[src/rtl/multi_byte_add_seq.sv]
// Sequential wide adder: one shared 8-bit adder walks NBYTES limbs, one per clock.
// Optional ADD_SUB_EN macro adds subtraction (B inverted, carry-in forced to 1).

module add8 (
    input  logic [7:0] x,
    input  logic [7:0] y,
    input  logic       ci,
    output logic [7:0] s,
    output logic       co
);
    assign {co, s} = {1'b0, x} + {1'b0, y} + {8'b0, ci};
endmodule

module multi_byte_add_seq #(
    parameter int NBYTES = 4
) (
    input  logic                  clk,
    input  logic                  rst_n,
    input  logic                  start,
    input  logic [8*NBYTES-1:0]   a,
    input  logic [8*NBYTES-1:0]   b,
    input  logic                  cin,
    input  logic                  sub,
    output logic                  busy,
    output logic                  done,
    output logic [8*NBYTES-1:0]   sum,
    output logic                  cout,
    output logic                  ovf
);
    localparam int W  = 8 * NBYTES;
    localparam int IW = $clog2(NBYTES);
    localparam logic [IW-1:0] LAST = IW'(NBYTES - 1);

    typedef enum logic [1:0] {IDLE, RUN, DONE} state_t;

    state_t          state;
    logic [W-1:0]    a_q;
    logic [W-1:0]    b_q;
    logic            carry;
    logic [IW-1:0]   idx;

    logic [W-1:0]    b_eff;
    logic            c_eff;
    logic [7:0]      limb_a;
    logic [7:0]      limb_b;
    logic [7:0]      add_s;
    logic            add_co;

`ifdef ADD_SUB_EN
    // Subtract as A + ~B + 1; cin is deliberately ignored in that case.
    assign b_eff = sub ? ~b : b;
    assign c_eff = sub ? 1'b1 : cin;
`else
    logic unused_sub;
    assign unused_sub = sub;
    assign b_eff      = b;
    assign c_eff      = cin;
`endif

    assign limb_a = a_q[{idx, 3'b000} +: 8];
    assign limb_b = b_q[{idx, 3'b000} +: 8];

    add8 u_add8 (
        .x  (limb_a),
        .y  (limb_b),
        .ci (carry),
        .s  (add_s),
        .co (add_co)
    );

    always_ff @(posedge clk or negedge rst_n) begin
        if (!rst_n) begin
            state <= IDLE;
            a_q   <= '0;
            b_q   <= '0;
            carry <= 1'b0;
            idx   <= '0;
            busy  <= 1'b0;
            done  <= 1'b0;
            sum   <= '0;
            cout  <= 1'b0;
            ovf   <= 1'b0;
        end else begin
            case (state)
                IDLE: begin
                    done <= 1'b0;
                    if (start) begin
                        state <= RUN;
                        a_q   <= a;
                        b_q   <= b_eff;
                        carry <= c_eff;
                        idx   <= '0;
                        busy  <= 1'b1;
                    end
                end
                RUN: begin
                    sum[{idx, 3'b000} +: 8] <= add_s;
                    carry <= add_co;
                    if (idx == LAST) begin
                        // Final limb: flags come straight from the top adder slice.
                        state <= DONE;
                        idx   <= '0;
                        busy  <= 1'b0;
                        done  <= 1'b1;
                        cout  <= add_co;
                        ovf   <= (a_q[W-1] == b_q[W-1]) && (add_s[7] != a_q[W-1]);
                    end else begin
                        idx <= idx + IW'(1);
                    end
                end
                DONE: begin
                    done <= 1'b0;
                    if (start) begin
                        state <= RUN;
                        a_q   <= a;
                        b_q   <= b_eff;
                        carry <= c_eff;
                        idx   <= '0;
                        busy  <= 1'b1;
                    end else begin
                        state <= IDLE;
                    end
                end
                default: begin
                    state <= IDLE;
                    busy  <= 1'b0;
                    done  <= 1'b0;
                end
            endcase
        end
    end
endmodule

[config.mk]
export PLATFORM = ihp-sg13g2
export DESIGN_NAME = multi_byte_add_seq
export DESIGN_NICKNAME = d
export VERILOG_FILES = /design/src/rtl/multi_byte_add_seq.sv
export SDC_FILE = /design/constraint.sdc
export NUM_CORES = 1
export LEC_CHECK = 0
export BUFFER_PORTS_ARGS = -buffer_cell sg13g2_buf_2
export CAP_MARGIN = 20
export CORE_ASPECT_RATIO = 1.1
export CORE_MARGIN = 20
export CORE_UTILIZATION = 30
export DETAILED_ROUTE_END_ITERATION = 10
export PLACE_DENSITY_LB_ADDON = 0.05
export SLEW_MARGIN = 20
export SYNTH_ARGS = -nofsm -noshare
export SYNTH_HDL_FRONTEND = slang
export SYNTH_SLANG_ARGS = --single-unit
[constraint.sdc]
create_clock -name clk -period 1.85 [get_ports clk]
set_input_delay 0.2775 -clock clk [delete_from_list [all_inputs] [get_ports clk]]
set_output_delay 0.2775 -clock clk [all_outputs]
set_load 0.01 [all_outputs]
==> impl_results.md, run 1 <==
- Final Slew Violations: 0
- Number of top-level pins: 105
- R2R depth: 10
- Max-fanout violation count: 1
- Synthesized cell area: 8760 um2
- Cells after Synth: 347
- Dominant cell type by area after synthesis: dfrbpq_1
- Die ar.: 44500 um2
- Violated checks: fanout limit
- Share of the synthesized area in the top cell type: 58.7%
- Hold crit path type: input pin to flop
- #FFs+latches synth: 105
- Crit Path Max Fanout: 5
- WL Metal2: 8550 um
- DRC viols: 0
- WP data arrival: approximately 1.9 ns
- Tmin final: between 1.5 and 2 ns
- Area grow syn2layout: 23.3%
- Top post-synthesis cells by area: dfrbpq_1 (59%), mux2_1 (18%), mux4_1 (7.4%), xnor2_1 (2.0%), o21ai_1 (1.6%)
- Initial Utilization: 30.9%
- Hold Path Cell Cnt: 2
- Layout Cells excl Fill: 516
- Number of fill cells: roughly 1800
- Initial antenna violation count: 0
- Die X: 203 um
- Vias in the first global route: 3560
- Syn Area/Cell: 25.2 um2
- Initial DRC Count: 99
- First-pass GRT wire length: 25900 um
- Worst-skew pair later-pin latency: just over 0.3 ns
- Number of nets in the layout: 580
- Largest net degree at the start of global routing: 17
- CTS clk-pin slew, worst paths: 0.03 ns
- Count of warnings emitted by yosys: 1
- Most common cell after layout, fill and taps aside: buf_2
- # H-tree levels: 4
- Worst slack at placement: 0.0303 ns
- Routed Antenna Nets: 0
- N_taps: 0
- Top layer in use: Metal4
- Final setup fails: 0
- Total wire length: between 15000 and 20000 um
- Seq/Total Area, Yosys: between 50% and 60%
- Commonest non-fill, non-tap cells in the layout: buf_2 (107), dfrbpq_1 (104), mux2_1 (89)
- Placed Area: 9900 um2
- Max cap viols: 0
- Row count: 46
- Ant. Diodes: 0
- Setup slack after layout: between 0.1 and 0.15 ns
- Metal4 WL post-DR: 15 um
- GPL Wtd Cong: 0.531
- Fraction of layout instances using a drive strength above 1: 27.1%
- 1st-pass router iterations: 4
- Worst Setup End Kind: flop
- Final Hold Fails: 0
- Final design area excluding fillers: 10800 um2
- Max Clock Skew: 0.0123 ns
- Clk sinks: 105
- Final Cycle Share: 92.5%
- Metal3 wire len: 8790 um
- CP required: 2.03 ns
- Min Hold Slack: 0.155 ns
- Detailed placement HPWL: about 14000 um
- Num CTS Buffers: 17
- Via Count: 3039
- Dpl cells: 481
- Synthesized Nets: 416
- Yosys cell types: 32
- Rel. slew slack: 81.0%
- IO Port Bufs: around 100
- Remaining Overflow, GRT: 0
- Die Y-Extent: 219 um
- Routed wire per std cell: between 30 and 40 um
- Max Root-Sink Buffers: 2
- Via/cell ratio: roughly 5.9
- Fmax: 0.584 GHz
- CORE AREA: about 28000 um2
- All-Layer GR Usage: 5.36%
- CTS tree: done
- Status: finished, violations left
- Startpoint Class: flop
- Clock Tree Root: buf_8
- Slew @ Worst Pin: 0.477 ns
- Setup CP Type: flop to flop
==> Yosys cell counts <==
master / instances
nor2b_2: 2
mux2_1: 89
mux4_1: 17
buf_1: 14
a21oi_2: 2
xnor2_1: 12
nand3_1: 2
buf_2: 2
nand2_1: 17
and4_2: 2
nor4_2: 1
xor2_1: 3
nor2_1: 17
o21ai_1: 15
dfrbpq_1: 105
a221oi_1: 2
nor3_2: 1
and2_1: 5
nor2b_1: 3
a21oi_1: 8
or2_1: 3
nand2b_1: 4
nand3b_1: 1
inv_1: 6
nor3_1: 5
buf_8: 1
and3_1: 1
buf_16: 1
a21o_1: 2
or3_2: 1
buf_4: 1
a22oi_1: 2
==> metrics by stage <==
step,TNS (ns),util (%)
after global routing,-0.00295,38.2
after global placement,0,35.0
final,0,38.2
after CTS,0,37.8
after detailed placement,0,35.0
after floorplan,0,-
==> kinds of logic after synthesis <==
logic type | synth area share, %
mux | 25.8
simple gates | 6.65
buf+inv | 2.69
xor+xnor | 2.49
compound gates | 3.58
flops | 58.7
==> flip-flops by register name, indices dropped and copies added, names as in the netlist <==
| register | flops |
|---|---|
| cout | 1 |
| carry | 1 |
| busy | 1 |
| a_q | 32 |
| state | 2 |
| done | 1 |
| ovf | 1 |
| idx | 2 |
| sum | 32 |
| b_q | 32 |
==> repair_timing <==
action / CTS / global route
resized for setup: 0 / 5
setup buffers: 0 / 11
hold buffers: 0 / 0
setup endpoints to repair: 0 / 9
==> cell type report <==
class,instances,area (um2),area share [%]
multi-input combinational,217,3380,31.3
inverter,6,32.7,0.303
clock buffer,17,749,6.94
sequential,105,5150,47.7
clock inverter,7,38.1,0.353
timing repair buffer,164,1450,13.4
==> layer usage <==
layer,vias up,track usage [%]
Metal1,1683,-
Metal2,1350,11.7
Metal3,6,9.93
Metal4,0,0
Metal5,-,0
==> worst max-delay path, cell delays in order, from the launching register on <==
cell and delay, ns:
dfrbpq_2 0.21, buf_8 0.10, mux4_1 0.23, buf_1 0.10
nor2_1 0.04, or3_2 0.19, a21oi_2 0.12, and2_1 0.13
a221oi_1 0.10, nor3_2 0.22, mux2_1 0.15
==> worst paths after layout <==
check                        start  endpoint  slack (ns)
max                         idx[0]   sum[22]        0.14
min                           a[3]    a_q[3]        0.15
max reg2reg                 idx[0]   sum[22]        0.14
min reg2reg                sum[23]   sum[23]        0.28
max in group asynchronous    rst_n   b_q[23]        1.07
min in group asynchronous    rst_n   b_q[16]        0.23
Power of run 1 is left out: the tool's default activity adds up to more than one toggle a clock period on the data nets, which glitch-free logic cannot reach.
==> run 2: changes to the inputs <==
--- a/config.mk
+++ b/config.mk
@@ -5,6 +5,7 @@
 export SDC_FILE = /design/constraint.sdc
 export NUM_CORES = 1
 export LEC_CHECK = 0
+export ABC_CLOCK_PERIOD_IN_PS = 1850
 export BUFFER_PORTS_ARGS = -buffer_cell sg13g2_buf_2
 export CAP_MARGIN = 20
 export CORE_ASPECT_RATIO = 1.1
@@ -15,4 +16,5 @@
 export SLEW_MARGIN = 20
 export SYNTH_ARGS = -nofsm -noshare
 export SYNTH_HDL_FRONTEND = slang
+export SYNTH_HIERARCHICAL = 1
 export SYNTH_SLANG_ARGS = --single-unit
==> run 2 against run 1 <==
Against the previous run: the run still ends with fanout limit unresolved; clock-buffer cell count stayed put; synthesized cell count is 0.29% lower; via count up 2.4%; first-iteration DRC count fell by 35%; non-clock buffer count up 1; synthesized area up 2.0%; critical path depth up 1; hold slack gained 0.0077 ns; design area rose by 1.6%; global-route usage is 0.16 points higher; largest cell class unchanged.
==> impl_results.md, run 2 <==
- All-Layer GR Usage: 5.52%
- Seq/Total Area, Yosys: 57.6%
- First-pass GRT wire length: 26700 um
- Metal4 WL post-DR: 126 um
- Min Hold Slack: approximately 0.16 ns
- Die Y-Extent: roughly 220 um
- Setup CP Type: flop to flop
- Via/cell ratio: 6.01
- Die X: a little over 200 um
- Cells after Synth: between 300 and 400
- Via Count: 3111
- Remaining Overflow, GRT: 0
- #FFs+latches synth: 105
- Fraction of layout instances using a drive strength above 1: a little over a quarter
- 1st-pass router iterations: 4
- FF-to-FF Start: idx[0]
- CTS tree: done
- Max stage delay on crit path: 0.31 ns
- Commonest non-fill, non-tap cells in the layout: buf_2 (113), dfrbpq_1 (104), mux2_1 (100)
- Number of top-level pins: 105
- Syn Area/Cell: 25.8 um2
- Hold path startpoint: b[27]
- Metal3 wire len: 8940 um
- Total wire length: 17900 um
- Top post-synthesis cells by area: dfrbpq_1 (58%), mux2_1 (20%), mux4_1 (6.8%), buf_8 (1.8%), o21ai_1 (1.8%)
- Final Cycle Share: between 90 and 100%
- Clock Tree Root: buf_8
- Fmax: between 0.5 and 0.6 GHz
- Delay-heaviest family, CP: multiplexers
- Final Slew Violations: 0
- Number of fill cells: ~1800
- Detailed placement HPWL: 14300 um
- CORE AREA: ~30000 um2
- IO Port Bufs: 103
- Slew @ Worst Pin: roughly 0.46 ns
- WL Metal2: 8830 um
- Slowest-stage cell, CP: mux4_1
- Max Root-Sink Buffers: 2
- Critical Path Source: idx[0]
- Ant. Diodes: 0
- CP required: 2.04 ns
- Initial DRC Count: 64
- Crit-path cells: buf_16 > buf_2 > mux4_1 > a221oi_1 > buf_1 > o21ai_1 > or3_1 > nand3_1 > nand2b_1 > o21ai_1 > mux2_1
- Dominant cell type by area after synthesis: dfrbpq_1
- Crit Path Max Fanout: 8
- Row count: 47
- Area of the multi-input gates: 3470 um2
- Biggest registers after layout: a_q (32), b_q (32), sum (32)
- Sum of buffers and inverters on the critical path: 3
- Synthesized Nets: about 420
- Share of the synthesized area in the top cell type: 57.6%
- Num CTS Buffers: 17
- Tmin final: 1.72 ns
- Violated checks: fanout limit
- Most common cell after layout, fill and taps aside: buf_2
- Area grow syn2layout: 22.8%
- # H-tree levels: 4
- Vias in the first global route: 3588
- WP data arrival: around 1.9 ns
- Max-fanout violation count: 1
- Startpoint Class: flop
- Initial Utilization: between 30% and 40%
- Routed wire per std cell: 34.6 um
- Final Hold Fails: 0
- Hold crit path type: input pin to flop
- N_taps: 0
- Number of buffers inserted by hold repair at cts: 0
- Synthesized cell area: between 8000 and 9000 um2
- CTS clk-pin slew, worst paths: ~0.030 ns
- Status: finished, violations left
- Most frequent cell after synthesis: dfrbpq_1
- Number of nets in the layout: 582
- Routed Antenna Nets: 0
- DRC viols: 0
- Reg area: slightly above 5000 um2
- Max Clock Skew: 0.00253 ns
- Worst Setup End Kind: flop
- Primary FF master, synth: dfrbpq_1
- Count of warnings emitted by yosys: 4
- Die ar.: 45200 um2
- Yosys cell types: 29
- Max cap viols: 0
- Top post-synthesis cells by count: dfrbpq_1 (105), mux2_1 (100), o21ai_1 (18)
- Clk sinks: between 100 and 150
- CP dominant cell by count: o21ai_1
- Rel. slew slack: between 80% and 90%
- Initial antenna violation count: 0
- Final setup fails: 0
- GPL Wtd Cong: 0.521
- Largest net degree at the start of global routing: 17
- Worst-skew pair later-pin latency: 0.30 ns
run 2: cell types whose count changed after synthesis, moves of 3 or more:
cell	delta
nor2b_1	-3
nand2_1	-8
buf_1	-12
xnor2_1	-3
nor2_1	-5
a21o_1	+5
mux2_1	+11
buf_8	+6
o21ai_1	+3
buf_4	+5
nor3_1	-5
run 2: per-stage QoR:
step	std cells	setup TNS, ns	util, %	instance area (um2)	worst slack, ns
floorplan	346	0	-	8930	0.0157
global placement	489	0	34.6	10100	0.0811
detailed placement	489	0	34.6	10100	0.0580
CTS	513	0	37.3	10900	0.0422
global route	518	-0.0190	37.6	11000	-0.0108
finish	518	0	37.6	11000	0.130
run 2: cell families after synthesis:
group                     count (synthesis)  share of synthesized area [%]
AOI/OAI and AO/OA                        38                           4.35
xor gates and xnor gates                 14                           2.28
buffers and inverters                    24                           3.62
DFF                                     105                           57.6
muxes                                   116                           27.1
and+or+nand+nor                          49                           5.04
run 2: routing by layer:
| metal | part of all wire, % | vias up | global-route usage [%] |
|---|---|---|---|
| Metal5 | 0.039 | - | 0 |
| Metal4 | 0.70 | 2 | 0 |
| Metal3 | 50 | 25 | 10.0 |
| Metal2 | 49 | 1387 | 12.3 |
| Metal1 | - | 1697 | - |
run 2: timing repair:
action | CTS | global route
resized for setup | 0 | 4
setup buffers | 0 | 5
endpoints found under the setup margin | 0 | 6
run 2: final timing paths:
| path | endpoint | slack [ns] | cells past startpoint |
|---|---|---|---|
| worst max-delay path | ovf | 0.13 | 11 |
| worst min-delay path | b_q[27] | 0.16 | 2 |
| worst max register to register | ovf | 0.13 | 11 |
| worst min register to register | done | 0.28 | 2 |
| max in group asynchronous | b_q[10] | 1.07 | 4 |
| min in group asynchronous | idx[0] | 0.38 | 2 |
run 2: final cells by class:
cell class                      instances  share of cell area [%]
Clock buffer                           17                    6.83
Clock inverter                          7                   0.348
Inverter                                7                   0.348
Multi-Input combinational cell        217                    31.6
Sequential cell                       105                    46.9
Timing Repair Buffer                  165                    13.9
Power of run 2 is left out for the same reason.
==> run 3: changes to the inputs <==
--- a/config.mk
+++ b/config.mk
@@ -10,8 +10,9 @@
 export CAP_MARGIN = 20
 export CORE_ASPECT_RATIO = 1.1
 export CORE_MARGIN = 20
-export CORE_UTILIZATION = 30
+export CORE_UTILIZATION = 55
 export DETAILED_ROUTE_END_ITERATION = 10
+export GPL_TIMING_DRIVEN = 1
 export PLACE_DENSITY_LB_ADDON = 0.05
 export SLEW_MARGIN = 20
 export SYNTH_ARGS = -nofsm -noshare
==> run 3 against run 2 <==
Against the previous run: the run still ends with fanout limit unresolved; sequential share of layout area increased by 2.0 points; non-clock buffer count fell by 1; via count up 1.2%; flip-flop and latch count stayed put; clock skew increased by 0.0031 ns; die area fell by 38%; first-iteration DRC count is 95% higher; register-to-register slack is essentially flat; design area is 4.0% lower; worst setup slack got worse by 0.0036 ns; critical path depth down 1; critical endpoint unchanged.
==> impl_results.md, run 3 (synthesized netlist as in run 2, its figures left out) <==
- All-Layer GR Usage: between 7 and 8%
- Die Y-Extent: 174 um
- First-pass GRT wire length: around 24000 um
- CTS tree: done
- Num CTS Buffers: 17
- Slew @ Worst Pin: 0.407 ns
- Crit-path cells: buf_8 > mux4_1 > a22oi_1 > a21o_1 > a221oi_1 > or3_1 > nand3_1 > nand3b_1 > o21ai_1 > mux2_1
- Initial DRC Count: 125
- Via Count: 3147
- Die X: 162 um
- Setup CP Type: flop to flop
- Ant. Diodes: 0
- Clock Tree Root: buf_4
- Worst-skew pair later-pin latency: roughly 0.34 ns
- Unrepaired setup endpoints after global routing: no
- GPL Wtd Cong: 0.544
- Via/cell ratio: 6.09
- Commonest non-fill, non-tap cells in the layout: buf_2 (108), dfrbpq_1 (104), mux2_1 (100)
- N_taps: 0
- Max Clock Skew: 0.00567 ns
- Row count: 34
- Sum of buffers and inverters on the critical path: 1
- Crit Path Max Fanout: 8
- Total wire length: roughly 16000 um
- Final Slew Violations: 0
- Rel. slew slack: 83.8%
- Initial antenna violation count: 0
- Remaining Overflow, GRT: 0
- Routed Antenna Nets: 0
- Max Root-Sink Buffers: 2
- Final Hold Fails: 0
- Violated checks: fanout limit
- WP data arrival: 1.94 ns
- Post-route setup TNS: 0 ns
- Number of buffers inserted by hold repair at cts: 0
- Delay-heaviest family, CP: compound AO/OA/AOI/OAI gates
- Largest net degree at the start of global routing: 17
- Final setup fails: 0
- Die ar.: 28000 um2
- Area grow syn2layout: 17.8%
- Status: finished, violations left
- Slowest-stage cell, CP: mux4_1
- Clk sinks: 105
- Vias in the first global route: 3462
- Max-fanout violation count: 1
- Most common cell after layout, fill and taps aside: buf_2
- Final Cycle Share: 93.1%
- Biggest registers after layout: a_q (32), b_q (32), sum (32)
- 1st-pass router iterations: 4
- Fmax: 0.580 GHz
- Initial Utilization: 57.5%
- Fraction of layout instances using a drive strength above 1: a little over a quarter
- Startpoint Class: flop
- DRC viols: 0
- Routed wire per std cell: 30.7 um
- Number of top-level pins: 105
- CP required: 2.07 ns
- Max stage delay on crit path: 0.27 ns
- CORE AREA: between 15000 and 20000 um2
- Detailed placement HPWL: between 10000 and 15000 um
- IO Port Bufs: 103
- # H-tree levels: 4
- CTS clk-pin slew, worst paths: 0.04 ns
- Worst Setup End Kind: flop
- Hold crit path type: input pin to flop
- Tmin final: about 1.7 ns
- Number of nets in the layout: a little under 600
- Max cap viols: 0
## run 3: worst register-to-register path: cells and delay by family, from the launching register on
kind / cells / stage delay (ns)
AOI/OAI and AO/OA: 4 / 0.52
buffers and inverters: 1 / 0.11
DFF: 1 / 0.20
muxes: 2 / 0.37
and+or+nand+nor: 3 / 0.39
## run 3: cell type report
class	instances	area, um2
Clock inverter	7	38.1
Timing Repair Buffer	164	1440
Sequential cell	105	5150
Clock buffer	17	392
Inverter	7	38.1
Multi-Input combinational cell	217	3470
Fill cell	683	5020
## run 3: through the flow
step	area [um2]	setup slack (ns)	cells	hold slack, ns	utilization (%)
5_1_grt	10500	0.00361	517	0.0893	67.7
3_5_place_dp	9970	0.0696	478	0.301	64.1
2_1_floorplan	8930	0.0157	346	0.291	-
4_1_cts	10400	0.0522	502	0.105	66.9
3_3_place_gp	9970	0.119	478	0.279	64.1
6_report	10500	0.127	517	0.125	67.7
## run 3: worst paths after layout
kind,slack [ns],cells after the start,startpoint,end
min in group asynchronous,0.19,1,rst_n,a_q[4]
setup reg to reg,0.13,10,idx[0],ovf
max in group asynchronous,1.12,3,rst_n,state[0]
hold / removal,0.12,2,a[31],a_q[31]
setup / recovery,0.13,10,idx[0],ovf
hold reg to reg,0.30,2,done,done
## run 3: timing repair
item,CTS,global route
endpoints found under the hold margin,0,0
gates resized for setup,0,4
setup endpoints to repair,0,10
setup buffers,0,15
## run 3: routing by layer
metal / share of wire (%) / wire length, um / GRT usage, %
Metal2: 53 / 8480 / 18.5
Metal3: 45 / 7180 / 12.6
Metal4: 1.3 / 204 / 0
Metal5: 0 / 0 / 0
Power of run 3 is left out for the same reason.
